Note: the PDK is modified. The flow below ran on IHP SG13G2 with a modified .lib file, in which the cells' delays, pin capacitances and power were randomly rescaled. The results are therefore not those of the original IHP SG13G2. The other PDK files (.lef, .gds, wire RC) are unchanged.

===== config.mk =====
export PLATFORM = ihp-sg13g2
export DESIGN_NAME = fifo_rr_pop_arbiter_flat
export DESIGN_NICKNAME = d
export VERILOG_FILES = /design/src/rtl/fifo_rr_pop_arbiter_if.sv /design/src/rtl/fifo_rr_pop_arbiter.sv /design/src/flat_wrapper.sv
export SDC_FILE = /design/constraint.sdc
export NUM_CORES = 1
export LEC_CHECK = 0
export BUFFER_PORTS_ARGS = -buffer_cell sg13g2_buf_2
export CAP_MARGIN = 15
export CORE_MARGIN = 30
export CORE_UTILIZATION = 27
export DETAILED_ROUTE_END_ITERATION = 7
export HOLD_SLACK_MARGIN = 0.1
export LIB_FILES = /design/modified/sg13g2_stdcell_typ_1p20V_25C.lib
export SETUP_SLACK_MARGIN = 0.05
export SLEW_MARGIN = 20
export SYNTH_ARGS = -nofsm -noshare
export SYNTH_HDL_FRONTEND = slang
export SYNTH_SLANG_ARGS = --single-unit

===== constraint.sdc =====
create_clock -name clk -period 1.4 [get_ports clk]
set_input_delay 0.28 -clock clk [delete_from_list [all_inputs] [get_ports clk]]
set_output_delay 0.28 -clock clk [all_outputs]
set_load 0.03 [all_outputs]

===== src/rtl/fifo_rr_pop_arbiter_if.sv =====
// Bundle between the fifo bank / consumer and the round-robin pop arbiter.
// Handshake: the arbiter drives out_valid/out_data/out_sel from its output
// register; a word moves to the consumer in every cycle where
// out_valid && out_ready are both high at posedge. The consumer may hold
// out_ready low indefinitely; while it does, the word and its source are held.
// pop is a combinational strobe back to the fifos: at most one bit set, and
// only for a fifo that is non-empty and enabled in that same cycle.
// dbg_cur / dbg_cnt expose the arbiter's last granted source and burst count.
interface fifo_rr_pop_arbiter_if #(
    parameter int NUM_FIFOS = 4,
    parameter int WIDTH     = 8,
    parameter int BURST     = 1,
    parameter int SELW      = $clog2(NUM_FIFOS),
    parameter int CNTW      = $clog2(BURST + 1)
);
    logic [NUM_FIFOS-1:0]       empty;
    logic [NUM_FIFOS-1:0]       enable;
    logic [NUM_FIFOS*WIDTH-1:0] fifo_data;
    logic [NUM_FIFOS-1:0]       pop;
    logic                       out_valid;
    logic                       out_ready;
    logic [WIDTH-1:0]           out_data;
    logic [SELW-1:0]            out_sel;
    logic [SELW-1:0]            dbg_cur;
    logic [CNTW-1:0]            dbg_cnt;

    // Arbiter side.
    modport slave (
        input  empty, enable, fifo_data, out_ready,
        output pop, out_valid, out_data, out_sel, dbg_cur, dbg_cnt
    );

    // Fifo bank / consumer side.
    modport master (
        output empty, enable, fifo_data, out_ready,
        input  pop, out_valid, out_data, out_sel, dbg_cur, dbg_cnt
    );
endinterface


===== src/rtl/fifo_rr_pop_arbiter.sv =====
// Weighted round-robin pop arbiter: picks at most one non-empty, enabled fifo
// per cycle (up to BURST consecutive grants per source), pops it and registers
// the head word into a single-entry valid/ready output stage.
// The module parameters must match the ones the bus interface was built with.
module fifo_rr_pop_arbiter #(
    parameter int NUM_FIFOS = 4,
    parameter int WIDTH     = 8,
    parameter int BURST     = 1,
    parameter int SELW      = $clog2(NUM_FIFOS),
    parameter int CNTW      = $clog2(BURST + 1)
) (
    input logic                 clk,
    input logic                 rst,
    fifo_rr_pop_arbiter_if.slave bus
);

    localparam logic [CNTW-1:0] BURST_C = CNTW'(BURST);
    localparam logic [SELW:0]   NUM_C   = (SELW+1)'(NUM_FIFOS);

    logic                 out_valid_q;
    logic [WIDTH-1:0]     out_data_q;
    logic [SELW-1:0]      out_sel_q;
    logic [SELW-1:0]      cur;
    logic [CNTW-1:0]      cnt;

    logic [NUM_FIFOS-1:0] eligible;
    logic                 any_eligible;
    logic                 load;
    logic                 stay;
    logic                 pop_go;
    logic [SELW-1:0]      scan_sel;
    logic [SELW:0]        wrap;
    logic [SELW-1:0]      grant;

    assign eligible     = ~bus.empty & bus.enable;
    assign any_eligible = |eligible;
    assign load         = ~out_valid_q | bus.out_ready;
    assign stay         = (cnt != '0) && (cnt < BURST_C) && eligible[cur];

    // Rotating scan starting after cur; iterating from the far end lets the
    // nearest eligible index win without an early exit. cur is checked last.
    always_comb begin
        scan_sel = cur;
        wrap     = '0;
        for (int k = NUM_FIFOS; k >= 1; k--) begin
            wrap = {1'b0, cur} + (SELW+1)'(k);
            if (wrap >= NUM_C) begin
                wrap = wrap - NUM_C;
            end
            if (eligible[wrap[SELW-1:0]]) begin
                scan_sel = wrap[SELW-1:0];
            end
        end
    end

    assign grant  = stay ? cur : scan_sel;
    assign pop_go = load & any_eligible & ~rst;

    // Pop strobe: one-hot on the grant only when the output stage can take it.
    always_comb begin
        bus.pop = '0;
        if (pop_go) begin
            bus.pop = NUM_FIFOS'(1) << grant;
        end
    end

    // Output register and arbitration state (last source, burst length).
    always_ff @(posedge clk) begin
        if (rst) begin
            out_valid_q <= 1'b0;
            out_data_q  <= '0;
            out_sel_q   <= '0;
            cur         <= SELW'(NUM_FIFOS - 1);
            cnt         <= '0;
        end else if (load) begin
            if (any_eligible) begin
                out_valid_q <= 1'b1;
                out_data_q  <= bus.fifo_data[grant*WIDTH +: WIDTH];
                out_sel_q   <= grant;
                if (stay) begin
                    cnt <= cnt + CNTW'(1);
                end else begin
                    cur <= grant;
                    cnt <= CNTW'(1);
                end
            end else begin
                // Nothing to pop: drain the stage and break any burst.
                out_valid_q <= 1'b0;
                cnt         <= '0;
            end
        end
    end

    assign bus.out_valid = out_valid_q;
    assign bus.out_data  = out_data_q;
    assign bus.out_sel   = out_sel_q;
    assign bus.dbg_cur   = cur;
    assign bus.dbg_cnt   = cnt;

endmodule


===== src/flat_wrapper.sv =====
// flat-port wrapper written by rule: the top's interface ports become plain ports
module fifo_rr_pop_arbiter_flat 
#(
    parameter int NUM_FIFOS = 4,
    parameter int WIDTH     = 8,
    parameter int BURST     = 1,
    parameter int SELW      = $clog2(NUM_FIFOS),
    parameter int CNTW      = $clog2(BURST + 1)
)
  (clk, rst, bus_empty, bus_enable, bus_fifo_data, bus_out_ready, bus_pop, bus_out_valid, bus_out_data, bus_out_sel, bus_dbg_cur, bus_dbg_cnt);
  fifo_rr_pop_arbiter_if #(.NUM_FIFOS(NUM_FIFOS), .WIDTH(WIDTH), .BURST(BURST), .SELW(SELW), .CNTW(CNTW)) bus_i ();
  input logic clk;
  input logic rst;
  input wire logic [$bits(bus_i.empty)-1:0] bus_empty;
  input wire logic [$bits(bus_i.enable)-1:0] bus_enable;
  input wire logic [$bits(bus_i.fifo_data)-1:0] bus_fifo_data;
  input wire logic [$bits(bus_i.out_ready)-1:0] bus_out_ready;
  output wire logic [$bits(bus_i.pop)-1:0] bus_pop;
  output wire logic [$bits(bus_i.out_valid)-1:0] bus_out_valid;
  output wire logic [$bits(bus_i.out_data)-1:0] bus_out_data;
  output wire logic [$bits(bus_i.out_sel)-1:0] bus_out_sel;
  output wire logic [$bits(bus_i.dbg_cur)-1:0] bus_dbg_cur;
  output wire logic [$bits(bus_i.dbg_cnt)-1:0] bus_dbg_cnt;
  assign bus_i.empty = bus_empty;
  assign bus_i.enable = bus_enable;
  assign bus_i.fifo_data = bus_fifo_data;
  assign bus_i.out_ready = bus_out_ready;
  assign bus_pop = bus_i.pop;
  assign bus_out_valid = bus_i.out_valid;
  assign bus_out_data = bus_i.out_data;
  assign bus_out_sel = bus_i.out_sel;
  assign bus_dbg_cur = bus_i.dbg_cur;
  assign bus_dbg_cnt = bus_i.dbg_cnt;
  fifo_rr_pop_arbiter #(.NUM_FIFOS(NUM_FIFOS), .WIDTH(WIDTH), .BURST(BURST), .SELW(SELW), .CNTW(CNTW)) u_core (.clk(clk), .rst(rst), .bus(bus_i));
endmodule

===== ihp-sg13g2_excerpts/config.mk =====
# From ihp-sg13g2/config.mk (excerpt)
# A value set with ?= is a default, which the design's own settings replace.
export DONT_USE_CELLS += \
sg13g2_lgcp_1 \
sg13g2_sighold \
sg13g2_slgcp_1 \
sg13g2_dfrbp_2
export IO_PLACER_V ?= Metal2
export IO_PLACER_H ?= Metal3
export CORE_MARGIN ?= 17.5
export PLACE_DENSITY ?= 0.65
export MIN_ROUTING_LAYER    ?= Metal2
export MAX_ROUTING_LAYER    ?= Metal5

===== ihp-sg13g2_excerpts/tech.lef =====
# From ihp-sg13g2/lef/sg13g2_tech.lef (excerpt)
LAYER Metal1
  TYPE ROUTING ;
  DIRECTION HORIZONTAL ;
  PITCH 0.42 ;
  WIDTH 0.16 ;
END Metal1
LAYER Metal2
  TYPE ROUTING ;
  DIRECTION VERTICAL ;
  PITCH 0.48 ;
  WIDTH 0.20 ;
END Metal2
LAYER Metal3
  TYPE ROUTING ;
  DIRECTION HORIZONTAL ;
  PITCH 0.42 ;
  WIDTH 0.20 ;
END Metal3
LAYER Metal4
  TYPE ROUTING ;
  DIRECTION VERTICAL ;
  PITCH 0.48 ;
  WIDTH 0.20 ;
END Metal4
LAYER Metal5
  TYPE ROUTING ;
  DIRECTION HORIZONTAL ;
  PITCH 0.42 ;
  WIDTH 0.20 ;
END Metal5
# From ihp-sg13g2/lef/sg13g2_stdcell.lef (excerpt)
SITE CoreSite
  CLASS CORE ;
  SIZE 0.48 BY 3.78 ;
END CoreSite

===== ihp-sg13g2_excerpts/setRC.tcl =====
# From ihp-sg13g2/setRC.tcl (excerpt)
# kohm/um and pF/um, for estimates until the routed wires are extracted.
set_layer_rc -layer Metal2 -resistance 2.53519E-03 -capacitance 1.69121E-04
set_layer_rc -layer Metal3 -resistance 1.54329E-03 -capacitance 1.82832E-04
set_layer_rc -layer Metal4 -resistance 6.31424E-04 -capacitance 1.66454E-04
set_layer_rc -layer Metal5 -resistance 6.84051E-04 -capacitance 8.57431E-05
set_wire_rc -signal -resistance 2.07259E-03 -capacitance 1.73072E-04
set_wire_rc -clock -resistance 2.48603E-03 -capacitance 1.44812E-04

===== ihp-sg13g2_excerpts/modified/cells.lib =====
/* modified .lib: these are not the original PDK's values */
/* Excerpt of the modified library that the flow read. Cells: for some kinds of gate, the type with
   the most instances after synthesis of the first run. It also covers part of the worst setup path
   after layout of the first run. Some of that path's arcs have their delay table, with only the
   index points near the path's slews and loads. Where several tables fit an arc's edges, the
   slowest sets its delay; tables that set no delay on this path are left out. The other tables are
   samples, cut to their first index points. Everything else is left out. */
/* /design/modified/sg13g2_stdcell_typ_1p20V_25C.lib (modified) */
library (sg13g2_stdcell_typ_1p20V_25C) {
  delay_model : table_lookup;
  capacitive_load_unit (1,pf);
  leakage_power_unit : "1pW";
  time_unit : "1ns";
  voltage_unit : "1V";
  nom_voltage : 1.2;
  power_lut_template (POWER_7x7ds1) {
    variable_1 : input_transition_time;
    variable_2 : total_output_net_capacitance;
  }
  lu_table_template (TIMING_DELAY_7x7ds1) {
    variable_1 : input_net_transition;
    variable_2 : total_output_net_capacitance;
  }
  power_lut_template (passive_POWER_7x1ds1) {
    variable_1 : input_transition_time;
  }
  cell (sg13g2_a21oi_1) {
    area : 9.072;
    cell_leakage_power : 115.622;
    pin (Y) {
      direction : "output";
      function : "!((A1*A2)+B1)";
    }
    pin (A1) {
      direction : "input";
      capacitance : 0.00409893;
      rise_capacitance : 0.00406085;
      fall_capacitance : 0.00413701;
    }
    pin (A2) {
      direction : "input";
      capacitance : 0.00414731;
      rise_capacitance : 0.00421032;
      fall_capacitance : 0.0040843;
    }
    pin (B1) {
      direction : "input";
      capacitance : 0.00391447;
      rise_capacitance : 0.00401037;
      fall_capacitance : 0.00381859;
    }
  }
  cell (sg13g2_a22oi_1) {
    area : 10.8486;
    pin (Y) {
      direction : "output";
      function : "!((A1*A2)+(B1*B2))";
      timing () {
        related_pin : "A1";
        timing_sense : negative_unate;
        timing_type : combinational;
        when : "(A2 * B1)";
        cell_rise (TIMING_DELAY_7x7ds1) {
          index_1 ("0.0186, 0.0966, 0.174");
          index_2 ("0.001, 0.0234, 0.039");
          values ( \
            "0.0275784, 0.0946305, 0.140628", \
            "0.0418343, 0.111617, 0.157804", \
            "0.0503118, 0.125755, 0.172356" \
          );
        }
      }
    }
    pin (A1) {
      direction : "input";
      capacitance : 0.00422091;
      rise_capacitance : 0.00418958;
      fall_capacitance : 0.00425224;
    }
    pin (A2) {
      direction : "input";
      capacitance : 0.00421014;
      rise_capacitance : 0.00428;
      fall_capacitance : 0.00414029;
    }
    pin (B1) {
      direction : "input";
      capacitance : 0.0041315;
      rise_capacitance : 0.00431807;
      fall_capacitance : 0.00394495;
    }
    pin (B2) {
      direction : "input";
      capacitance : 0.00410093;
      rise_capacitance : 0.00418715;
      fall_capacitance : 0.00401472;
    }
  }
  cell (sg13g2_and2_1) {
    area : 9.072;
    cell_leakage_power : 130.73;
    pin (X) {
      direction : "output";
      function : "(A*B)";
      timing () {
        related_pin : "B";
        timing_sense : positive_unate;
        timing_type : combinational;
        cell_rise (TIMING_DELAY_7x7ds1) {
          index_1 ("0.0966, 0.174");
          index_2 ("0.001, 0.0234");
          values ( \
            "0.0712474, 0.11999", \
            "0.086002, 0.135583" \
          );
        }
      }
    }
    pin (A) {
      direction : "input";
      capacitance : 0.00266969;
      rise_capacitance : 0.00267159;
      fall_capacitance : 0.00266778;
    }
    pin (B) {
      direction : "input";
      capacitance : 0.00266293;
      rise_capacitance : 0.00271897;
      fall_capacitance : 0.00260688;
    }
  }
  cell (sg13g2_buf_2) {
    area : 9.072;
    pin (X) {
      direction : "output";
      function : "A";
      timing () {
        related_pin : "A";
        timing_sense : positive_unate;
        timing_type : combinational;
        cell_rise (TIMING_DELAY_7x7ds1) {
          index_1 ("0.0186, 0.0966");
          index_2 ("0.001, 0.0468, 0.078");
          values ( \
            "0.0454153, 0.102224, 0.137673", \
            "0.0757418, 0.133426, 0.168836" \
          );
        }
      }
    }
    pin (A) {
      direction : "input";
      capacitance : 0.00295976;
      rise_capacitance : 0.00300919;
      fall_capacitance : 0.00291034;
    }
  }
  cell (sg13g2_buf_8) {
    area : 23.5872;
    cell_leakage_power : 595.713;
    pin (X) {
      direction : "output";
      function : "A";
    }
    pin (A) {
      direction : "input";
      capacitance : 0.00967933;
      rise_capacitance : 0.009841;
      fall_capacitance : 0.00951767;
    }
  }
  cell (sg13g2_dfrbpq_1) {
    area : 48.9888;
    cell_leakage_power : 484.99;
    pin (Q) {
      direction : "output";
      function : "IQ";
      timing () {
        related_pin : "CLK";
        timing_sense : non_unate;
        timing_type : rising_edge;
        cell_rise (TIMING_DELAY_7x7ds1) {
          index_1 ("0.0186, 0.0966");
          index_2 ("0.001, 0.0234");
          values ( \
            "0.109418, 0.155089", \
            "0.135718, 0.181791" \
          );
        }
      }
    }
    pin (CLK) {
      direction : "input";
      capacitance : 0.00310204;
      rise_capacitance : 0.00332567;
      fall_capacitance : 0.00284114;
      internal_power () {
        rise_power (passive_POWER_7x1ds1) {
          index_1 ("0.0186, 0.0966, 0.174");
          values ( \
            "0.00894791, 0.00863501, 0.00865639" \
          );
        }
      }
    }
    pin (D) {
      direction : "input";
      capacitance : 0.00158997;
      rise_capacitance : 0.00157867;
      fall_capacitance : 0.00160129;
    }
    pin (RESET_B) {
      direction : "input";
      capacitance : 0.00569706;
      rise_capacitance : 0.00570818;
      fall_capacitance : 0.00568779;
    }
    ff (IQ,IQN) {
      clear : "RESET_B'";
      clocked_on : "CLK";
      next_state : "D";
    }
  }
  cell (sg13g2_inv_1) {
    area : 5.4432;
    cell_leakage_power : 66.7834;
    pin (Y) {
      direction : "output";
      function : "!(A)";
      timing () {
        related_pin : "A";
        timing_sense : negative_unate;
        timing_type : combinational;
        cell_rise (TIMING_DELAY_7x7ds1) {
          index_1 ("0.0186, 0.0966, 0.174");
          index_2 ("0.001, 0.0234, 0.039");
          values ( \
            "0.0115162, 0.0475423, 0.0717567", \
            "0.0223067, 0.0713322, 0.0965115", \
            "0.0276972, 0.0901768, 0.118293" \
          );
        }
      }
    }
    pin (A) {
      direction : "input";
      capacitance : 0.00395708;
      rise_capacitance : 0.0040285;
      fall_capacitance : 0.00388568;
    }
  }
  cell (sg13g2_mux2_1) {
    area : 18.144;
    cell_leakage_power : 167.511;
    pin (X) {
      direction : "output";
      function : "(!S*A0)+(S*A1)";
      timing () {
        related_pin : "A0";
        timing_sense : positive_unate;
        timing_type : combinational;
        cell_rise (TIMING_DELAY_7x7ds1) {
          index_1 ("0.0186, 0.0966, 0.174");
          index_2 ("0.001, 0.0234, 0.039");
          values ( \
            "0.0738744, 0.139909, 0.181417", \
            "0.107082, 0.173428, 0.215026", \
            "0.12968, 0.196861, 0.238592" \
          );
        }
      }
      internal_power () {
        related_pin : "S";
        rise_power (POWER_7x7ds1) {
          index_1 ("0.0186, 0.0966, 0.174");
          index_2 ("0.001, 0.0234, 0.039");
          values ( \
            "0.00989368, 0.0103085, 0.0103385", \
            "0.00979412, 0.0101879, 0.0102516", \
            "0.00976011, 0.0100768, 0.0101439" \
          );
        }
      }
    }
    pin (A0) {
      direction : "input";
      capacitance : 0.00364252;
      rise_capacitance : 0.00369814;
      fall_capacitance : 0.00358688;
    }
    pin (A1) {
      direction : "input";
      capacitance : 0.00377884;
      rise_capacitance : 0.00383424;
      fall_capacitance : 0.00372344;
    }
    pin (S) {
      direction : "input";
      capacitance : 0.00661591;
      rise_capacitance : 0.00667653;
      fall_capacitance : 0.00655528;
    }
  }
  cell (sg13g2_nand2b_2) {
    area : 14.5152;
    pin (Y) {
      direction : "output";
      function : "!(!A_N*B)";
      timing () {
        related_pin : "A_N";
        timing_sense : positive_unate;
        timing_type : combinational;
        cell_fall (TIMING_DELAY_7x7ds1) {
          index_1 ("0.0186, 0.0966");
          index_2 ("0.001, 0.0468");
          values ( \
            "0.055581, 0.124234", \
            "0.0807754, 0.149576" \
          );
        }
      }
    }
    pin (A_N) {
      direction : "input";
      capacitance : 0.00217768;
      rise_capacitance : 0.00220977;
      fall_capacitance : 0.00214561;
    }
    pin (B) {
      direction : "input";
      capacitance : 0.0055595;
      rise_capacitance : 0.0056513;
      fall_capacitance : 0.00546771;
    }
  }
  cell (sg13g2_nand3_1) {
    area : 9.072;
    cell_leakage_power : 54.0546;
    pin (Y) {
      direction : "output";
      function : "!(A*B*C)";
    }
    pin (A) {
      direction : "input";
      capacitance : 0.00285097;
      rise_capacitance : 0.00288658;
      fall_capacitance : 0.00281536;
    }
    pin (B) {
      direction : "input";
      capacitance : 0.0029794;
      rise_capacitance : 0.00308376;
      fall_capacitance : 0.00287503;
    }
    pin (C) {
      direction : "input";
      capacitance : 0.00294938;
      rise_capacitance : 0.00306925;
      fall_capacitance : 0.00282951;
    }
  }
  cell (sg13g2_nor2_1) {
    area : 7.2576;
    cell_leakage_power : 51.4126;
    pin (Y) {
      direction : "output";
      function : "!(A+B)";
      internal_power () {
        related_pin : "B";
        rise_power (POWER_7x7ds1) {
          index_1 ("0.0186, 0.0966");
          index_2 ("0.001, 0.0234");
          values ( \
            "0.00249055, 0.00295639", \
            "0.00239755, 0.00267397" \
          );
        }
      }
    }
    pin (A) {
      direction : "input";
      capacitance : 0.00307109;
      rise_capacitance : 0.0030423;
      fall_capacitance : 0.00309987;
    }
    pin (B) {
      direction : "input";
      capacitance : 0.00294825;
      rise_capacitance : 0.0030227;
      fall_capacitance : 0.00287379;
    }
  }
  cell (sg13g2_nor3_1) {
    area : 9.072;
    pin (Y) {
      direction : "output";
      function : "!(A+B+C)";
      timing () {
        related_pin : "C";
        timing_sense : negative_unate;
        timing_type : combinational;
        cell_rise (TIMING_DELAY_7x7ds1) {
          index_1 ("0.0186, 0.0966");
          index_2 ("0.001, 0.0234, 0.039");
          values ( \
            "0.0307832, 0.143306, 0.21981", \
            "0.0447597, 0.159779, 0.236583" \
          );
        }
      }
    }
    pin (A) {
      direction : "input";
      capacitance : 0.00304109;
      rise_capacitance : 0.00299983;
      fall_capacitance : 0.00308234;
    }
    pin (B) {
      direction : "input";
      capacitance : 0.00305248;
      rise_capacitance : 0.00304278;
      fall_capacitance : 0.0030622;
    }
    pin (C) {
      direction : "input";
      capacitance : 0.00292775;
      rise_capacitance : 0.00300594;
      fall_capacitance : 0.00284955;
    }
  }
  cell (sg13g2_o21ai_1) {
    area : 9.072;
    cell_leakage_power : 92.4472;
    pin (Y) {
      direction : "output";
      function : "!((A1+A2)*B1)";
      timing () {
        related_pin : "A2";
        timing_sense : negative_unate;
        timing_type : combinational;
        cell_fall (TIMING_DELAY_7x7ds1) {
          index_1 ("0.0186, 0.0966");
          index_2 ("0.001, 0.0234");
          values ( \
            "0.0255596, 0.0868874", \
            "0.0406676, 0.109682" \
          );
        }
      }
    }
    pin (A1) {
      direction : "input";
      capacitance : 0.00411329;
      rise_capacitance : 0.0042263;
      fall_capacitance : 0.00400028;
    }
    pin (A2) {
      direction : "input";
      capacitance : 0.00407553;
      rise_capacitance : 0.0043036;
      fall_capacitance : 0.00384747;
    }
    pin (B1) {
      direction : "input";
      capacitance : 0.00391575;
      rise_capacitance : 0.00402554;
      fall_capacitance : 0.00380596;
    }
  }
  cell (sg13g2_or4_1) {
    area : 14.5152;
    cell_leakage_power : 121.627;
    pin (X) {
      direction : "output";
      function : "(A+B+C+D)";
      timing () {
        related_pin : "A";
        timing_sense : positive_unate;
        timing_type : combinational;
        cell_rise (TIMING_DELAY_7x7ds1) {
          index_1 ("0.0186, 0.0966, 0.174");
          index_2 ("0.001, 0.0234");
          values ( \
            "0.0398545, 0.0809427", \
            "0.0652717, 0.10627", \
            "0.0828354, 0.124562" \
          );
        }
      }
    }
    pin (A) {
      direction : "input";
      capacitance : 0.00320893;
      rise_capacitance : 0.00322526;
      fall_capacitance : 0.0031926;
    }
    pin (B) {
      direction : "input";
      capacitance : 0.00309647;
      rise_capacitance : 0.00313999;
      fall_capacitance : 0.00305295;
    }
    pin (C) {
      direction : "input";
      capacitance : 0.00305584;
      rise_capacitance : 0.00311906;
      fall_capacitance : 0.00299264;
    }
    pin (D) {
      direction : "input";
      capacitance : 0.00295404;
      rise_capacitance : 0.00308335;
      fall_capacitance : 0.00282473;
    }
  }
  cell (sg13g2_tiehi) {
    area : 7.2576;
    cell_leakage_power : 38.3236;
    pin (L_HI) {
      direction : "output";
      function : "1";
    }
  }
}

The following results are with the modified .lib, not the original.
Cells and area after synthesis of the first run, for the excerpt's cell types:

Instances and area
* dfrbpq_1: number 13, area of all instances 636.9 um2
* nor2_1: number 13, area of all instances 94.3 um2
* mux2_1: number 11, area of all instances 199.6 um2
* inv_1: number 11, area of all instances 59.9 um2
* and2_1: number 9, area of all instances 81.6 um2
* a21oi_1: number 8, area of all instances 72.6 um2
* nand3_1: number 8, area of all instances 72.6 um2
* nor3_1: number 7, area of all instances 63.5 um2
* o21ai_1: number 6, area of all instances 54.4 um2
* buf_8: number 4, area of all instances 94.3 um2
* or4_1: number 3, area of all instances 43.5 um2
* nand2b_2: number 2, area of all instances 29.0 um2
* a22oi_1: number 2, area of all instances 21.7 um2
* tiehi: number 1, area of all instances 7.3 um2
* other types (19): number 51, area of all instances 691.3 um2
* all cells: number 149, area of all instances 2222.6 um2

Slew, load and delay along the final worst setup path of the first run:

Loads are pin plus wire capacitance. Wire resistance can move a delay away from a plain table lookup.

* path kind: in2out
* arrival at the input port: 0.2800 ns

Arcs
* buf_2: timing arc A->X, edge in and out fall->fall, input wire delay 0.0001 ns, slew at the input 0.0001 ns, load 0.0031 pF, cell delay 0.0447 ns, output arrival 0.3248 ns
* nand2b_2: timing arc A_N->Y, edge in and out fall->fall, input wire delay 0.0000 ns, slew at the input 0.0146 ns, load 0.0342 pF, cell delay 0.1034 ns, output arrival 0.4282 ns
* a22oi_1: timing arc A1->Y, edge in and out fall->rise, input wire delay 0.0010 ns, slew at the input 0.0740 ns, load 0.0315 pF, cell delay 0.1306 ns, output arrival 0.5597 ns
* and2_1: timing arc B->X, edge in and out rise->rise, input wire delay 0.0002 ns, slew at the input 0.1479 ns, load 0.0224 pF, cell delay 0.1280 ns, output arrival 0.6879 ns
* o21ai_1: timing arc A2->Y, edge in and out rise->fall, input wire delay 0.0002 ns, slew at the input 0.0712 ns, load 0.0100 pF, cell delay 0.0625 ns, output arrival 0.7506 ns
* nor3_1: timing arc C->Y, edge in and out fall->rise, input wire delay 0.0001 ns, slew at the input 0.0512 ns, load 0.0100 pF, cell delay 0.0824 ns, output arrival 0.8331 ns
* buf_2: timing arc A->X, edge in and out rise->rise, input wire delay 0.0002 ns, slew at the input 0.0914 ns, load 0.0370 pF, cell delay 0.1186 ns, output arrival 0.9519 ns

* data arrival time: 0.9525 ns
* data required time: 1.1200 ns
* setup slack: 0.1675 ns

The following results are with the modified .lib, not the original.
==> results of run 1 <==
-- state kept, by name (all words and copies together), names as in the netlist --
register	count
u_core.bus.dbg_cur	2
u_core.bus.out_data	8
u_core.bus.out_sel	2
u_core.bus.out_valid	1
-- metal layers --
metal,vias up,GRT usage (%),wire (µm)
Metal4,3,0,42
Metal1,669,-,-
Metal5,-,0,21
Metal3,16,6.49,3050
Metal2,499,7.79,2850
-- cells by family after synthesis --
| kind of cell | count (synthesis) |
|---|---|
| buf+inv | 23 |
| other cells | 1 |
| mux | 16 |
| simple gates | 75 |
| compound gates | 21 |
| flops | 13 |
-- critical path: stages --
cell	delay (ns)
sg13g2_buf_2	0.04
sg13g2_nand2b_2	0.10
sg13g2_a22oi_1	0.13
sg13g2_and2_1	0.13
sg13g2_o21ai_1	0.06
sg13g2_nor3_1	0.08
sg13g2_buf_2	0.12
-- where the power goes --
| group | total (µW) | internal, µW | switching, µW |
|---|---|---|---|
| sequential | 473 | 452 | 20.7 |
| clock | 162 | 76.2 | 85.8 |
| combinational | 444 | 195 | 249 |
| total | 1080 | 724 | 356 |
-- worst max path at each step --
stage	start	endpoint	slack [ns]	cells past startpoint
detailed placement	bus_enable[1]	bus_pop[1]	0.17	7
global placement	bus_empty[2]	bus_pop[2]	0.16	7
global route	bus_empty[2]	bus_pop[2]	0.12	7
finish	bus_empty[2]	bus_pop[2]	0.17	7
floorplan	bus_enable[3]	bus_pop[1]	0.16	8
CTS	bus_empty[0]	bus_pop[1]	0.17	7
-- per-stage QoR --
stage               worst slack [ns]  cells  utilization, %
CTS                            0.170    227            35.7
finish                         0.167    227            35.7
floorplan                      0.164    161               -
global placement               0.163    223            35.0
global route                   0.118    227            35.7
detailed placement             0.173    223            35.0
-- placed cells by master, fill, tap and decap left out, types with 8 or more instances in the layout --
| cell type | n |
|---|---|
| sg13g2_a21oi_1 | 8 |
| sg13g2_and2_1 | 9 |
| sg13g2_buf_1 | 11 |
| sg13g2_buf_2 | 63 |
| sg13g2_dfrbpq_1 | 13 |
| sg13g2_inv_1 | 11 |
| sg13g2_mux2_1 | 11 |
| sg13g2_nand3_1 | 8 |
| sg13g2_nor2_1 | 13 |
| sg13g2_tiehi | 13 |
-- cell type report --
class / instances / area share (%)
multi-input combinational: 112 / 46.7
timing repair buffer: 73 / 22.9
sequential: 13 / 22.7
tie: 13 / 3.37
inverter: 12 / 2.40
clock buffer: 4 / 1.88
==> flow_results.xml, run 1 <==
<?xml version="1.0" encoding="UTF-8"?>
<metrics>
  <group name="clock_network">
    <metric name="clk_pin_slew_worst_paths" unit="ns">0.04</metric>
    <metric name="cts_tree" unit="">built</metric>
    <metric name="post-cts-setup-buffers" unit="">0</metric>
    <metric name="cts.sinks" unit="">13</metric>
    <metric name="post_cts_resize_count" unit="">0</metric>
    <metric name="numCtsBuffers" unit="">3</metric>
    <metric name="clock_path_buffers" unit="">2</metric>
    <metric name="htreeDepth" unit="">1</metric>
    <metric name="insertion_delay" unit="ns">0.14</metric>
    <metric name="cts_hold_buf" unit="">0</metric>
    <metric name="cts_root_buf" unit="">sg13g2_buf_4</metric>
  </group>
  <group name="synthesis">
    <metric name="synth_top_cells_by_count" unit="">sg13g2_dfrbpq_1, sg13g2_nor2_1, sg13g2_inv_1, sg13g2_mux2_1, sg13g2_and2_1</metric>
    <metric name="yosysTopAreaCell" unit="">sg13g2_dfrbpq_1</metric>
    <metric name="synth-seq-area-share" unit="%">28.7</metric>
    <metric name="leading_post_synthesis_cells_by_cell_area" unit="">sg13g2_dfrbpq_1, sg13g2_mux2_1, sg13g2_nor4_2, sg13g2_mux2_2, sg13g2_buf_8</metric>
    <metric name="avgSynthCellArea" unit="µm²">14.9</metric>
    <metric name="synth_area" unit="µm²">2220</metric>
    <metric name="post_synth_inst_count" unit="">149</metric>
    <metric name="combinational_family_with_the_most_area_after_synthesis" unit="">simple AND/OR/NAND/NOR gates</metric>
    <metric name="synth_simple_gate_area_share" unit="%">35.6</metric>
    <metric name="synth.mux.area_fraction" unit="%">13.5</metric>
    <metric name="synthesis.yosys.warnings" unit="">1</metric>
    <metric name="yosys.area_share.xor_xnor" unit="%">0</metric>
    <metric name="ys_types" unit="">33</metric>
    <metric name="synthDominantCellAreaShare" unit="%">28.7</metric>
    <metric name="synth-seq-cells" unit="">13</metric>
    <metric name="synth-compound-area-share" unit="%">9.71</metric>
    <metric name="postSynth.topFlopCell" unit="">sg13g2_dfrbpq_1</metric>
  </group>
  <group name="worst_setup_path">
    <metric name="slack_of_the_worst_reg_to_reg_path" unit="ns">0.44</metric>
    <metric name="worst_r2r_startpoint" unit="">u_core.bus.dbg_cur[0]</metric>
    <metric name="cp.required" unit="ns">1.12</metric>
    <metric name="cp_max_fo" unit="">7</metric>
    <metric name="criticalPathCategory" unit="">in2out</metric>
    <metric name="critPathLaunchType" unit="">primary input</metric>
    <metric name="critical_path_arrival" unit="ns">0.95</metric>
    <metric name="r2r.worst_path.cells" unit="">7</metric>
    <metric name="timing.critical_path.to_type" unit="">primary output</metric>
    <metric name="r2r-end" unit="">u_core.bus.out_data[4]</metric>
  </group>
  <group name="timing">
    <metric name="tightest_slew" unit="ns">0.198</metric>
    <metric name="fin_hold_ws" unit="ns">0.195</metric>
    <metric name="timing.final.hold_violations" unit="">0</metric>
    <metric name="rsz_0062_raised_after_global_routing" unit="">no</metric>
    <metric name="final-setup-viol-count" unit="">0</metric>
    <metric name="post-route-min-period" unit="ns">1.23</metric>
    <metric name="share_of_the_clock_period_used_by_the_worst_path_after_layout" unit="%">88.0</metric>
    <metric name="slew-limit-headroom" unit="%">92.1</metric>
    <metric name="maxClockFrequency" unit="MHz">811</metric>
    <metric name="count_of_pins_over_their_slew_limit" unit="">0</metric>
    <metric name="skew" unit="ns">0.00108</metric>
    <metric name="drv_fanout" unit="">0</metric>
    <metric name="setup_tns" unit="ns">0</metric>
  </group>
  <group name="die">
    <metric name="floorplan.die.width" unit="µm">151</metric>
    <metric name="io-pin-count" unit="">61</metric>
    <metric name="num_rows" unit="">23</metric>
    <metric name="effective_utilization_at_floorplan" unit="%">28.3</metric>
    <metric name="fp.dieArea" unit="µm²">22700</metric>
    <metric name="number_of_well_taps" unit="">0</metric>
    <metric name="die_h" unit="µm">151</metric>
    <metric name="placeableCoreArea" unit="µm²">7850</metric>
  </group>
  <group name="layout">
    <metric name="design.final.nets" unit="">271</metric>
    <metric name="final-seq-area" unit="µm²">637</metric>
    <metric name="flow.area_growth_from_synthesis" unit="%">26.0</metric>
    <metric name="multiInputGateArea" unit="µm²">1310</metric>
    <metric name="fillCellCount" unit="">543</metric>
    <metric name="finalInstanceArea" unit="µm²">2800</metric>
    <metric name="layout-drive-gt1-share" unit="%">37.9</metric>
    <metric name="num_antenna_cells" unit="">0</metric>
  </group>
  <group name="placed_design">
    <metric name="place.gp.congestion" unit="">0.542</metric>
    <metric name="port-buffer-count" unit="">60</metric>
    <metric name="postPlaceCellArea" unit="µm²">2750</metric>
    <metric name="dp_hpwl" unit="µm">5230</metric>
  </group>
  <group name="pwr">
    <metric name="p_leak" unit="µW">0.220</metric>
    <metric name="total_power" unit="µW">1080</metric>
    <metric name="ir_worst_vdd" unit="mV">1.99</metric>
    <metric name="power_density" unit="nW/µm²">386</metric>
  </group>
  <group name="detailed_routing">
    <metric name="drt_iter0_markers" unit="">42</metric>
    <metric name="finalWirelength" unit="µm">5960</metric>
    <metric name="detail_route.drc_violations" unit="">0</metric>
    <metric name="viasPerCell" unit="">5.23</metric>
    <metric name="drt.antenna.violating_nets" unit="">0</metric>
    <metric name="detailedRoute.firstPassIterationCount" unit="">4</metric>
    <metric name="vias" unit="">1187</metric>
    <metric name="routed_wire_length_per_instance" unit="µm">26.3</metric>
  </group>
  <group name="min_path">
    <metric name="min_delay_worst_endpoint" unit="">u_core.bus.out_sel[1]</metric>
    <metric name="hold_path_startpoint" unit="">u_core.bus.out_sel[1]</metric>
    <metric name="min_delay_path_depth" unit="">2</metric>
    <metric name="path_category_of_the_worst_min_delay_check" unit="">reg2reg</metric>
  </group>
  <group name="global_routing">
    <metric name="first_global_vias" unit="">1357</metric>
    <metric name="grt_first_pass_wirelength" unit="µm">8600</metric>
    <metric name="grt_start_max_net_pins" unit="">9</metric>
    <metric name="gr-usage-all-layers" unit="%">3.54</metric>
    <metric name="overflow" unit="">0</metric>
    <metric name="grt_antenna_before_repair" unit="">0</metric>
  </group>
  <group name="outcome">
    <metric name="outcome" unit="">finished, final reports clean</metric>
  </group>
  <group name="flow_run">
    <metric name="max_cap_check_violation_count" unit="">0</metric>
  </group>
</metrics>
(Power assumes the default switching activity.)
==> run 2, diff against run 1 <==
Settings changed: GPL_TIMING_DRIVEN from default to 0.
The following results are with the modified .lib, not the original.
==> run 2 against run 1 <==
  * Maximum frequency fell by 5.4%
  * Final area rose by 15%
  * Die area did not move
  * Via count rose by 6.9%
  * Largest power group is now combinational cells
==> flow_results.xml, run 2 (same netlist as run 1, synthesis figures left out) <==
<?xml version="1.0" encoding="UTF-8"?>
<metrics>
  <group name="timing">
    <metric name="setup_tns" unit="ns">0</metric>
    <metric name="share_of_the_clock_period_used_by_the_worst_path_after_layout" unit="%">93.0</metric>
    <metric name="timing.final.hold_violations" unit="">0</metric>
    <metric name="tightest_slew" unit="ns">0.187</metric>
    <metric name="skew" unit="ns">0.00271</metric>
    <metric name="slew-limit-headroom" unit="%">92.5</metric>
    <metric name="count_of_pins_over_their_slew_limit" unit="">0</metric>
    <metric name="fin_ws" unit="ns">0.0973</metric>
    <metric name="post-route-min-period" unit="ns">1.30</metric>
    <metric name="final-setup-viol-count" unit="">0</metric>
    <metric name="drv_fanout" unit="">0</metric>
    <metric name="rsz_0062_raised_after_global_routing" unit="">no</metric>
    <metric name="fin_hold_ws" unit="ns">0.193</metric>
    <metric name="maxClockFrequency" unit="MHz">768</metric>
  </group>
  <group name="min_path">
    <metric name="min_delay_path_depth" unit="">2</metric>
    <metric name="min_delay_worst_endpoint" unit="">u_core.bus.out_sel[1]</metric>
    <metric name="path_category_of_the_worst_min_delay_check" unit="">reg2reg</metric>
    <metric name="hold_path_startpoint" unit="">u_core.bus.out_sel[1]</metric>
  </group>
  <group name="detailed_routing">
    <metric name="finalWirelength" unit="µm">6590</metric>
    <metric name="drt.antenna.violating_nets" unit="">0</metric>
    <metric name="route.layer.metal2.wl" unit="µm">3470</metric>
    <metric name="detail_route.drc_violations" unit="">0</metric>
    <metric name="wl_metal3" unit="µm">3090</metric>
    <metric name="vias" unit="">1269</metric>
    <metric name="route.metal4.wl" unit="µm">38</metric>
    <metric name="drt_iter0_markers" unit="">19</metric>
    <metric name="viasPerCell" unit="">5.16</metric>
    <metric name="routed_wire_length_per_instance" unit="µm">26.8</metric>
    <metric name="detailedRoute.firstPassIterationCount" unit="">3</metric>
  </group>
  <group name="worst_setup_path">
    <metric name="timing.critical_path.to_type" unit="">primary output</metric>
    <metric name="cp_max_fo" unit="">8</metric>
    <metric name="critPathLaunchType" unit="">primary input</metric>
    <metric name="critical_path.slowest_cell" unit="">sg13g2_nand4_1</metric>
    <metric name="critical_path_arrival" unit="ns">1.02</metric>
    <metric name="worst_path_dominant_cell_family" unit="">buffers and inverters</metric>
    <metric name="worst_r2r_startpoint" unit="">u_core.bus.dbg_cur[0]</metric>
    <metric name="most_used_cell_along_the_critical_path" unit="">sg13g2_buf_8</metric>
    <metric name="cp.required" unit="ns">1.12</metric>
    <metric name="slack_of_the_worst_reg_to_reg_path" unit="ns">0.37</metric>
    <metric name="worst_path_largest_cell_delay" unit="ns">0.12</metric>
    <metric name="r2r.worst_path.cells" unit="">9</metric>
    <metric name="worstPathBufferInverterCount" unit="">6</metric>
    <metric name="critical_path.cell_chain" unit="">buf_2, nand2b_1, nand4_1, and2_1, buf_8, buf_8, o21ai_1, buf_4, buf_8, nor3_1, buf_2</metric>
    <metric name="criticalPathCategory" unit="">in2out</metric>
    <metric name="r2r-end" unit="">u_core.bus.out_data[7]</metric>
  </group>
  <group name="clock_network">
    <metric name="insertion_delay" unit="ns">0.14</metric>
    <metric name="cts_tree" unit="">built</metric>
    <metric name="cts_root_buf" unit="">sg13g2_buf_4</metric>
    <metric name="cts.sinks" unit="">13</metric>
    <metric name="numCtsBuffers" unit="">3</metric>
    <metric name="clk_pin_slew_worst_paths" unit="ns">0.04</metric>
    <metric name="clock_path_buffers" unit="">2</metric>
    <metric name="htreeDepth" unit="">1</metric>
    <metric name="cts_hold_buf" unit="">0</metric>
  </group>
  <group name="global_routing">
    <metric name="grt_start_max_net_pins" unit="">9</metric>
    <metric name="gr-usage-all-layers" unit="%">3.85</metric>
    <metric name="grt_first_pass_wirelength" unit="µm">9400</metric>
    <metric name="overflow" unit="">0</metric>
    <metric name="first_global_vias" unit="">1352</metric>
    <metric name="grt_antenna_before_repair" unit="">0</metric>
  </group>
  <group name="outcome">
    <metric name="outcome" unit="">finished, final reports clean</metric>
  </group>
  <group name="die">
    <metric name="effective_utilization_at_floorplan" unit="%">28.3</metric>
    <metric name="io-pin-count" unit="">61</metric>
    <metric name="die_h" unit="µm">151</metric>
    <metric name="placeableCoreArea" unit="µm²">7850</metric>
    <metric name="num_rows" unit="">23</metric>
    <metric name="number_of_well_taps" unit="">0</metric>
    <metric name="floorplan.die.width" unit="µm">151</metric>
    <metric name="fp.dieArea" unit="µm²">22700</metric>
  </group>
  <group name="placed_design">
    <metric name="port-buffer-count" unit="">59</metric>
    <metric name="dp_hpwl" unit="µm">5350</metric>
    <metric name="place_inst" unit="">228</metric>
    <metric name="place_ws" unit="ns">-0.311</metric>
    <metric name="place.gp.congestion" unit="">0.538</metric>
  </group>
  <group name="pwr">
    <metric name="combPwrFrac" unit="%">46.9</metric>
    <metric name="power_density" unit="nW/µm²">374</metric>
    <metric name="sequentialPowerShare" unit="%">39.4</metric>
    <metric name="power.net_switching" unit="µW">393</metric>
    <metric name="internal_power" unit="µW">808</metric>
    <metric name="p_leak" unit="µW">0.209</metric>
    <metric name="ir_worst_vdd" unit="mV">2.13</metric>
    <metric name="p_sw_share" unit="%">32.7</metric>
    <metric name="power.clock.fraction" unit="%">13.7</metric>
  </group>
  <group name="layout">
    <metric name="design.final.nets" unit="">290</metric>
    <metric name="largest_register_ffs" unit="">8</metric>
    <metric name="layout_commonest_cell" unit="">sg13g2_buf_2</metric>
    <metric name="num_antenna_cells" unit="">0</metric>
    <metric name="final-instance-count-excl-fill" unit="">246</metric>
    <metric name="flow.area_growth_from_synthesis" unit="%">44.6</metric>
    <metric name="layout-drive-gt1-share" unit="%">39.8</metric>
    <metric name="final_cell_mix" unit="">sg13g2_buf_2, sg13g2_buf_1, sg13g2_nor2_1, sg13g2_dfrbpq_1, sg13g2_tiehi</metric>
  </group>
  <group name="flow_run">
    <metric name="max_cap_check_violation_count" unit="">0</metric>
  </group>
</metrics>
## run 2: worst min-delay path: cells and delay by family (launching register included)
kind / cells / cell delay, ns
AOI/OAI and AO/OA: 1 / 0.02
DFF: 1 / 0.13
and+or+nand+nor: 1 / 0.02
## run 2: how the worst max path moves through the flow
stage / from / endpoint / slack [ns] / depth (start not counted)
finish: bus_empty[3] / bus_pop[3] / 0.1 / 11
global route: bus_empty[2] / bus_pop[2] / 0.04 / 11
CTS: bus_empty[2] / bus_pop[0] / 0.05 / 11
detailed placement: bus_enable[3] / bus_pop[1] / -0.31 / 12
global placement: bus_enable[3] / bus_pop[1] / 0.10 / 10
floorplan: bus_enable[3] / bus_pop[1] / 0.16 / 8
## run 2: layer usage
layer | share of wire [%] | GRT usage, %
Metal2 | 53 | 9.15
Metal3 | 47 | 6.54
Metal4 | 0.58 | 0
Metal5 | 0 | 0
## run 2: final cells by class
type	count	area, µm²
buffer	10	191
clock buffer	4	52.6
fill	537	4630
inverter	12	68.9
multi-input combinational	112	1330
sequential	13	637
tie	13	94.3
timing repair buffer	82	840
## run 2: power groups by stage
stage                     Sequential, µW  Combinational, µW  Clock, µW
after CTS                            474                570        176
final                                474                563        165
after global placement               477                489          0
after floorplan                      520                315          0
after global routing                 478                608        183
after detailed placement             478                504          0
## run 2: stage by stage
stage	total power, µW	util [%]	cell area, µm²
final	1200	41.0	3210
after global routing	1270	41.0	3210
after CTS	1220	40.8	3200
after detailed placement	982	37.0	2900
after global placement	966	36.3	2840
after floorplan	834	-	2310
## run 2: what timing repair did
item | CTS | global route
hold endpoints to repair | 0 | 0
setup buffers | 12 | 3
gates resized for setup | 20 | 4
pin swaps | 7 | 5
endpoints found under the setup margin | 4 | 4
==> run 3, diff against run 2 <==
Settings changed: RECOVER_POWER from default to 100.
The following results are with the modified .lib, not the original.
==> run 3 against run 2 <==
  * Hold slack lost 0.00053 ns
  * Via count grew 0.24%
  * Wire length is essentially flat
  * Sequential share of layout area grew 0.58 points
  * Critical endpoint unchanged
  * Largest power group unchanged
==> flow_results.xml, run 3 (same netlist as run 1, synthesis figures left out) <==
<?xml version="1.0" encoding="UTF-8"?>
<metrics>
  <group name="outcome">
    <metric name="outcome" unit="">finished, final reports clean</metric>
  </group>
  <group name="worst_setup_path">
    <metric name="critPathLaunchType" unit="">primary input</metric>
    <metric name="critical_path.cell_chain" unit="">buf_2, nand2b_1, buf_1, buf_1, a22oi_1, and2_2, o21ai_1, buf_4, buf_8, nor3_1, buf_2</metric>
    <metric name="critical_path.slowest_cell" unit="">sg13g2_and2_2</metric>
    <metric name="r2r.worst_path.cells" unit="">9</metric>
    <metric name="worstPathBufferInverterCount" unit="">6</metric>
    <metric name="slack_of_the_worst_reg_to_reg_path" unit="ns">0.37</metric>
    <metric name="worst_path_dominant_cell_family" unit="">buffers and inverters</metric>
    <metric name="crit_cells" unit="">11</metric>
    <metric name="cp_max_fo" unit="">8</metric>
    <metric name="timing.critical_path.to_type" unit="">primary output</metric>
    <metric name="cp.required" unit="ns">1.12</metric>
    <metric name="worst_path_largest_cell_delay" unit="ns">0.10</metric>
    <metric name="criticalPathCategory" unit="">in2out</metric>
    <metric name="critical_path_arrival" unit="ns">1.04</metric>
  </group>
  <group name="detailed_routing">
    <metric name="route.metal4.wl" unit="µm">53</metric>
    <metric name="routed_wire_length_per_instance" unit="µm">26.8</metric>
    <metric name="wl_metal3" unit="µm">3100</metric>
    <metric name="vias" unit="">1272</metric>
    <metric name="drt_iter0_markers" unit="">37</metric>
    <metric name="drt.antenna.violating_nets" unit="">0</metric>
    <metric name="finalWirelength" unit="µm">6600</metric>
    <metric name="route.layer.metal2.wl" unit="µm">3440</metric>
    <metric name="viasPerCell" unit="">5.17</metric>
    <metric name="detail_route.drc_violations" unit="">0</metric>
    <metric name="detailedRoute.firstPassIterationCount" unit="">4</metric>
  </group>
  <group name="clock_network">
    <metric name="insertion_delay" unit="ns">0.14</metric>
    <metric name="cts_hold_buf" unit="">0</metric>
    <metric name="numCtsBuffers" unit="">3</metric>
    <metric name="cts_tree" unit="">built</metric>
    <metric name="cts.sinks" unit="">13</metric>
    <metric name="cts_root_buf" unit="">sg13g2_buf_4</metric>
    <metric name="clock_path_buffers" unit="">2</metric>
    <metric name="clk_pin_slew_worst_paths" unit="ns">0.04</metric>
    <metric name="htreeDepth" unit="">1</metric>
  </group>
  <group name="timing">
    <metric name="skew" unit="ns">0.00296</metric>
    <metric name="tightest_slew" unit="ns">0.187</metric>
    <metric name="timing.final.hold_violations" unit="">0</metric>
    <metric name="count_of_pins_over_their_slew_limit" unit="">0</metric>
    <metric name="rsz_0062_raised_after_global_routing" unit="">no</metric>
    <metric name="setup_tns" unit="ns">0</metric>
    <metric name="maxClockFrequency" unit="MHz">757</metric>
    <metric name="fin_hold_ws" unit="ns">0.193</metric>
    <metric name="fin_ws" unit="ns">0.0782</metric>
    <metric name="share_of_the_clock_period_used_by_the_worst_path_after_layout" unit="%">94.4</metric>
    <metric name="final-setup-viol-count" unit="">0</metric>
    <metric name="post-route-min-period" unit="ns">1.32</metric>
    <metric name="drv_fanout" unit="">0</metric>
    <metric name="slew-limit-headroom" unit="%">92.5</metric>
  </group>
  <group name="placed_design">
    <metric name="place_ws" unit="ns">-0.311</metric>
    <metric name="port-buffer-count" unit="">59</metric>
    <metric name="dp_hpwl" unit="µm">5350</metric>
    <metric name="place.gp.congestion" unit="">0.538</metric>
  </group>
  <group name="pwr">
    <metric name="internal_power" unit="µW">793</metric>
    <metric name="power_density" unit="nW/µm²">378</metric>
    <metric name="total_power" unit="µW">1180</metric>
    <metric name="combPwrFrac" unit="%">45.9</metric>
    <metric name="power.net_switching" unit="µW">388</metric>
    <metric name="p_leak" unit="µW">0.210</metric>
    <metric name="sequentialPowerShare" unit="%">40.0</metric>
    <metric name="power.clock.fraction" unit="%">14.0</metric>
    <metric name="ir_worst_vdd" unit="mV">1.72</metric>
    <metric name="p_sw_share" unit="%">32.8</metric>
  </group>
  <group name="global_routing">
    <metric name="overflow" unit="">0</metric>
    <metric name="grt_first_pass_wirelength" unit="µm">9400</metric>
    <metric name="grt_antenna_before_repair" unit="">0</metric>
    <metric name="first_global_vias" unit="">1352</metric>
    <metric name="grt_start_max_net_pins" unit="">9</metric>
    <metric name="gr-usage-all-layers" unit="%">3.85</metric>
  </group>
  <group name="layout">
    <metric name="num_antenna_cells" unit="">0</metric>
    <metric name="layout-drive-gt1-share" unit="%">31.7</metric>
    <metric name="design.final.nets" unit="">290</metric>
    <metric name="layout_commonest_cell" unit="">sg13g2_buf_2</metric>
    <metric name="largest_register_ffs" unit="">8</metric>
    <metric name="flow.area_growth_from_synthesis" unit="%">40.5</metric>
    <metric name="final_cell_mix" unit="">sg13g2_buf_2, sg13g2_buf_1, sg13g2_nor2_1, sg13g2_dfrbpq_1, sg13g2_tiehi</metric>
  </group>
  <group name="flow_run">
    <metric name="max_cap_check_violation_count" unit="">0</metric>
  </group>
  <group name="die">
    <metric name="floorplan.die.width" unit="µm">151</metric>
    <metric name="die_h" unit="µm">151</metric>
    <metric name="io-pin-count" unit="">61</metric>
    <metric name="num_rows" unit="">23</metric>
    <metric name="fp.dieArea" unit="µm²">22700</metric>
    <metric name="placeableCoreArea" unit="µm²">7850</metric>
    <metric name="effective_utilization_at_floorplan" unit="%">28.3</metric>
    <metric name="number_of_well_taps" unit="">0</metric>
  </group>
  <group name="min_path">
    <metric name="path_category_of_the_worst_min_delay_check" unit="">reg2reg</metric>
    <metric name="min_delay_path_depth" unit="">2</metric>
  </group>
</metrics>
==> run 3: cell count changes in the layout (fill, tap and decap cells not counted), moves of 4 or more <==
cell and change:
sg13g2_nor4_2 -4, sg13g2_nor4_1 +4, sg13g2_buf_1 +15, sg13g2_buf_2 -14
==> run 3: final cells by class <==
cell class,instances,area (µm²)
clock buffer,4,52.6
buffer,10,191
fill,554,4720
multi-input combinational,112,1280
timing repair buffer,82,798
tie,13,94.3
inverter,12,68.9
sequential,13,637
==> run 3: final timing paths <==
path,from,endpoint
min reg2reg,u_core.bus.out_sel[1],u_core.bus.out_sel[1]
max reg2reg,u_core.bus.dbg_cur[0],u_core.bus.out_data[4]
min,u_core.bus.out_sel[1],u_core.bus.out_sel[1]
max,bus_empty[2],bus_pop[3]
==> run 3: power by group through the flow <==
stage | Combinational (µW) | Clock (µW) | Sequential [µW]
2_1_floorplan | 315 | 0 | 520
3_3_place_gp | 489 | 0 | 477
3_5_place_dp | 504 | 0 | 478
4_1_cts | 570 | 176 | 474
5_1_grt | 586 | 183 | 477
6_report | 542 | 166 | 473
==> run 3: per-stage QoR <==
step	util, %	cell area, µm²	cells
after floorplan	-	2310	161
after global placement	36.3	2840	220
after detailed placement	37.0	2900	228
after CTS	40.8	3200	244
after global routing	39.8	3120	246
final	39.8	3120	246
==> run 3: what timing repair did <==
action	in CTS	in global routing
pin swaps	7	5
resized for setup	20	4
setup endpoints to repair	4	4
setup buffers	12	3
==> run 3: worst min-delay path, delay by kind of cell (launching register included) <==
family / cells / cell delay, ns
DFF: 1 / 0.12
AOI/OAI and AO/OA: 1 / 0.02
and+or+nand+nor: 1 / 0.02
==> run 3: routing by layer <==
metal | share of wire (%) | vias up | global-route usage [%]
Metal1 | - | 712 | -
Metal4 | 0.80 | 0 | 0
Metal2 | 52 | 543 | 9.15
Metal3 | 47 | 17 | 6.54
Metal5 | 0 | - | 0
